## config.mk

```make
export PLATFORM = ihp-sg13g2
export DESIGN_NAME = bist_misr_analyzer
export DESIGN_NICKNAME = d
export VERILOG_FILES = /design/src/rtl/bist_misr_analyzer_pkg.sv /design/src/rtl/bist_misr_analyzer_misr.sv /design/src/rtl/bist_misr_analyzer.sv
export SDC_FILE = /design/constraint.sdc
export NUM_CORES = 1
export LEC_CHECK = 0
export BUFFER_PORTS_ARGS = -buffer_cell sg13g2_buf_2
export CORE_MARGIN = 24
export CORE_UTILIZATION = 35
export DETAILED_ROUTE_END_ITERATION = 7
export SYNTH_ARGS = -nofsm -noshare
export SYNTH_HDL_FRONTEND = slang
export SYNTH_SLANG_ARGS = --single-unit
```

## constraint.sdc

```tcl
create_clock -name clk -period 1.3 [get_ports clk]
set_clock_uncertainty 0.15 [all_clocks]
set_input_delay 0.26 -clock clk [delete_from_list [all_inputs] [get_ports clk]]
set_output_delay 0.26 -clock clk [all_outputs]
set_load 0.005 [all_outputs]
```

## src/rtl/bist_misr_analyzer_pkg.sv

```systemverilog
// Shared definitions for the BIST response analyzer: FSM state encoding,
// MISR feedback taps for x^9+x^5+1, and the default response width.
// Latency: n/a (declarations only). Backpressure: n/a.
package bist_pkg;

  // Response width {ALU_Out, CarryOut}
  localparam int DEF_WIDTH = 9;

  // Feedback taps of x^9+x^5+1: the MSB feeds back into bits 0 and 5
  localparam logic [8:0] MISR_TAP = 9'h021;

  typedef enum logic [1:0] {
    IDLE = 2'd0,
    RUN  = 2'd1,
    DONE = 2'd2
  } state_t;

endpackage

```

## src/rtl/bist_misr_analyzer_misr.sv

```systemverilog
// misr_core: combinational next-state of a multiple-input signature register.
// Latency: zero (pure combinational); the caller owns the state register.
// Backpressure: none; en=0 simply returns the current signature.
module misr_core
  import bist_pkg::*;
#(
  parameter int WIDTH = DEF_WIDTH
) (
  input  logic [WIDTH-1:0] sig,
  input  logic [WIDTH-1:0] d,
  input  logic             en,
  output logic [WIDTH-1:0] next_sig
);

  // Taps sized to the response width; the MSB is the feedback bit
  localparam logic [WIDTH-1:0] TAP = WIDTH'(MISR_TAP);

  logic fb;
  assign fb = sig[WIDTH-1];

  // Shift left, fold the feedback bit into the tap positions, absorb the sample
  always_comb begin
    next_sig = sig;
    if (en) begin
      next_sig = {sig[WIDTH-2:0], 1'b0} ^ (fb ? TAP : '0) ^ d;
    end
  end

endmodule

```

## src/rtl/bist_misr_analyzer.sv

```systemverilog
// bist_misr_analyzer: compacts TEST_LEN response samples into a MISR and compares with golden_sig.
// Latency: done/pass one edge after the final valid sample; signature updates on each accepted sample.
// Backpressure: none; resp_valid=0 holds state, samples outside RUN are dropped. Optional abort via BIST_MISR_ABORT_EN.
module bist_misr_analyzer
  import bist_pkg::*;
#(
  parameter int               WIDTH    = DEF_WIDTH,
  parameter int               TEST_LEN = 256,
  parameter logic [WIDTH-1:0] SEED     = '0
) (
  input  logic             clk,
  input  logic             reset_n,
  input  logic             start,
`ifdef BIST_MISR_ABORT_EN
  input  logic             abort,
`endif
  input  logic             resp_valid,
  input  logic [WIDTH-1:0] resp_data,
  input  logic [WIDTH-1:0] golden_sig,
  output logic             busy,
  output logic             done,
  output logic             pass,
  output logic [WIDTH-1:0] signature,
  output logic [15:0]      sample_cnt
);

  // Count value at which the incoming sample is the final one of the run
  localparam logic [15:0] LAST_CNT = 16'(TEST_LEN - 1);

  state_t           state;
  logic             accept;
  logic             last_sample;
  logic             run_abort;
  logic [WIDTH-1:0] next_sig;

  // A sample counts only while running; anything else leaves the MISR untouched
  assign accept      = (state == RUN) && resp_valid;
  assign last_sample = (sample_cnt == LAST_CNT);

`ifdef BIST_MISR_ABORT_EN
  assign run_abort = abort;
`else
  assign run_abort = 1'b0;
`endif

  misr_core #(
    .WIDTH (WIDTH)
  ) u_misr (
    .sig      (signature),
    .d        (resp_data),
    .en       (accept),
    .next_sig (next_sig)
  );

  // Status flags decode directly from the state register
  assign busy = (state == RUN);
  assign done = (state == DONE);

  // Run control FSM with signature, sample counter and compare result
  always_ff @(posedge clk or negedge reset_n) begin
    if (!reset_n) begin
      state      <= IDLE;
      signature  <= SEED;
      sample_cnt <= 16'd0;
      pass       <= 1'b0;
    end else begin
      case (state)
        IDLE, DONE: begin
          if (start) begin
            state      <= RUN;
            signature  <= SEED;
            sample_cnt <= 16'd0;
            pass       <= 1'b0;
          end
        end
        RUN: begin
          // Abort wins over a coincident final sample; that sample is dropped
          if (run_abort) begin
            state <= IDLE;
            pass  <= 1'b0;
          end else if (accept) begin
            signature  <= next_sig;
            sample_cnt <= sample_cnt + 16'd1;
            if (last_sample) begin
              state <= DONE;
              pass  <= (next_sig == golden_sig);
            end
          end
        end
        default: begin
          state <= IDLE;
        end
      endcase
    end
  end

endmodule

```

==> PnR_summary.wiki <==
{| class="wikitable"
! Metric !! Value
|-
| Unrepaired setup endpoints after global routing || yes
|-
| # Max-Cap Violations || 0
|-
| Share of the synthesized area in the top cell type || 0.469
|-
| CTS Root Buffer Type || sg13g2_buf_4
|-
| Critical Path, Cell by Cell || nand3b_1 > buf_2 > buf_1 > a21oi_1 > a22oi_1 > or3_1 > a221oi_1
|-
| DRC violation total after the first TritonRoute iteration || 70
|-
| Well Taps || 0
|-
| Maximum count of clock buffers along a single path || 2
|-
| Core Rows || 23
|-
| Post-route DRC violation count || 0
|-
| TritonCTS clock tree || built
|-
| CP Launch Type || flip-flop
|-
| Design Power || 0.00256 W
|-
| Leakage Power || 269 nW
|-
| Worst Path Max Fanout || 6
|-
| FF-to-FF Start || state[1]
|-
| RD Place Congestion || 0.495
|-
| Final critical-path required period || 1.31 ns
|-
| Routed vias/inst || 5.32
|-
| R2r worst-path depth || 7
|-
| Synthesized area per cell || 16.5 um^2
|-
| Fraction of power consumed by the clock network || 0.124
|-
| Sink count of the clock tree || 28
|-
| Detail Route Antenna Nets || 0
|-
| Number of buffers inserted during clock tree synthesis || 5
|-
| Required time at the endpoint of the critical path || 1.20 ns
|-
| Crit. Startpoint || state[1]
|-
| Achievable clock frequency || 762 MHz
|-
| Worst slew pin tran || 0.245 ns
|-
| Family of cells with the greatest summed delay on the critical path || simple AND/OR/NAND/NOR gates
|-
| Area added between synthesis and finish || 31.8%
|-
| Clock Pin Slew Worst Setup and Hold Paths || 0.05 ns
|-
| Area of the mapped netlist || 0.00292 mm^2
|-
| Filler cell count || 500
|-
| Critical path depth in cells || 7
|-
| Cell taking the most area after synthesis || sg13g2_dfrbpq_1
|-
| Total net switching power || 0.000639 W
|-
| Buffers and inverters on the worst path || 2
|-
| Maximum vdd ir drop || 8630 uV
|-
| Combinational share of power || 0.295
|-
| Fraction of final layout cells with drive strength greater than 1 || 0.265
|-
| Tightest Hold Check Type || primary input to async pin
|-
| Internal power || 0.00192 W
|-
| Final worst slack || -0.0125 ns
|-
| Leading post-synthesis cells by cell area || sg13g2_dfrbpq_1 47%, sg13g2_xnor2_1 8.9%, sg13g2_xor2_1 8.4%, sg13g2_nor2_1 7.2%, sg13g2_nand2_1 3.5%
|-
| Largest net degree at the start of global routing || 9
|-
| Initial core utilization || 0.369
|-
| Switching Share || 0.250
|-
| Leftover overflow at the end of global routing || 0
|-
| Warnings from Yosys || 1
|-
| Outcome || finished with violations
|-
| Number of top-level pins || 50
|-
| Slew Viols, Final || 0
|-
| Final period utilization || 1.01
|-
| Post-detailed-routing wire length || 6710 um
|-
| Number of max-fanout violations in the final report || 0
|-
| Total die area || 0.0194 mm^2
|-
| DR pass1 iterations || 4
|-
| Sequential share of the synthesized area || 0.469
|-
| Nets in the synthesized netlist || 199
|-
| Reg-to-reg setup timing slack || -0.01 ns
|-
| Number of nets in the finished design || 303
|-
| Total count of hold-check failures in the final report || 0
|-
| Gate Count Post-Synth || 177
|-
| Wire length per cell after detailed routing || 24.0 um
|-
| Worst skew pair latency || 0.20 ns
|-
| Via count of the first global-routing pass || 1617
|-
| Setup Viol. Count Final || 1
|-
| Part of the power in registers || 0.581
|-
| Initial antenna violation count || 0
|-
| Slowest stage cell, crit path || sg13g2_dfrbpq_2
|-
| Top cell types by occurrence after synthesis || 29 x sg13g2_nor2_1, 28 x sg13g2_dfrbpq_1, 18 x sg13g2_xnor2_1, 17 x sg13g2_xor2_1, 14 x sg13g2_nand2_1
|-
| Critical Setup Path Class || flip-flop to flip-flop
|-
| Number of hold-repair buffers added at the cts stage || 0
|-
| Relative max-transition margin || 0.902
|-
| TNS Setup || -0.0125 ns
|-
| Most frequently used flop master after synthesis || sg13g2_dfrbpq_1
|-
| Critical Path AT || 1.22 ns
|-
| Most frequent cell after synthesis || sg13g2_nor2_1
|-
| Antenna Cells || 0
|-
| Unique cell type count in the Yosys netlist || 28
|-
| Via count || 1484
|-
| Power density relative to cell area || 665 mW/mm^2
|-
| Horizontal extent of the die || 139 um
|-
| Highest cell delay on the worst timing path || 0.19 ns
|-
| Worst Setup End Kind || flip-flop
|-
| Endpoint of the lowest-slack register-to-register path || pass
|-
| Port Buffers || 49
|-
| Height of the chip || 139 um
|-
| Number of synthesized register bits || 28
|-
| Violated checks || negative setup slack
|-
| Tot GR Track Use || 0.0501
|-
| Wire length of the first global-routing pass || 10700 um
|-
| Placeable Area || 0.00793 mm^2
|-
| H-tree levels || 2
|-
| Placed wire-length estimate || 5650 um
|}
==> how the worst max path moves through the flow <==
stage                                end
final                               pass
after global routing                pass
after CTS                           pass
after detailed placement            pass
after global placement              pass
after floorplan           sample_cnt[15]
==> sequential cells by signal, indices dropped and copies added (netlist names) <==
register,cells
state,2
pass,1
sample_cnt,16
signature,9
==> final cells by class <==
| type | instances | area [um^2] | area share |
|---|---|---|---|
| clock buffer | 5 | 72.6 | 0.0188 |
| inverter | 5 | 27.2 | 0.00707 |
| multi-input combinational | 140 | 1500 | 0.390 |
| sequential | 28 | 1380 | 0.358 |
| timing repair buffer | 101 | 873 | 0.227 |
==> cells in the final DEF (no fill, tap or decap), types with 3 or more instances in the layout <==
cell,n
sg13g2_buf_2,55
sg13g2_buf_1,43
sg13g2_nor2_1,29
sg13g2_dfrbpq_1,25
sg13g2_xnor2_1,18
sg13g2_xor2_1,17
sg13g2_nand2_1,11
sg13g2_a21oi_1,8
sg13g2_o21ai_1,6
sg13g2_buf_4,6
sg13g2_inv_1,5
sg13g2_nand3_1,5
sg13g2_nand2b_1,4
sg13g2_nand4_1,4
sg13g2_or2_1,4
sg13g2_nor3_1,4
sg13g2_nor2b_1,3
sg13g2_nand2_2,3
sg13g2_and2_1,3
sg13g2_a221oi_1,3
sg13g2_dfrbpq_2,3
==> cell families after synthesis <==
logic type,Yosys count,synth area share
AO/OA/AOI/OAI,20,0.0701
XOR/XNOR,35,0.174
buffers and inverters,9,0.0217
flip-flops,28,0.469
multiplexers,2,0.0124
AND/OR/NAND/NOR,83,0.253
==> metrics by stage <==
step                setup WS (ns)  instances   util  hold WS, ns  cell area [um^2]
floorplan                  0.0194        177      -        0.165              2920
global placement          -0.0951        267  0.467        0.194              3710
detailed placement         -0.143        267  0.467        0.194              3710
CTS                   -0.00000744        277  0.482        0.124              3820
global route               -0.127        279  0.486        0.119              3850
finish                    -0.0125        279  0.486        0.123              3850
==> layer usage <==
metal   wire [um]  global-route usage
Metal2       3910               0.136
Metal3       2720              0.0722
Metal4         75                   0
Metal5          0                   0
==> repair_timing <==
item                       CTS  global route
setup buffers                5             3
resized for setup            3             7
pin swaps                    6            13
setup endpoints to repair    2             9
gates cloned                 0             0
==> power by group through the flow <==
stage | logic [W] | registers [W] | clock network, W
finish | 0.000756 | 0.00149 | 0.000317
detailed placement | 0.000756 | 0.00150 | 0
global route | 0.000859 | 0.00150 | 0.000362
floorplan | 0.000345 | 0.00152 | 0
CTS | 0.000763 | 0.00149 | 0.000327
global placement | 0.000741 | 0.00150 | 0
(Power assumes the default switching activity.)
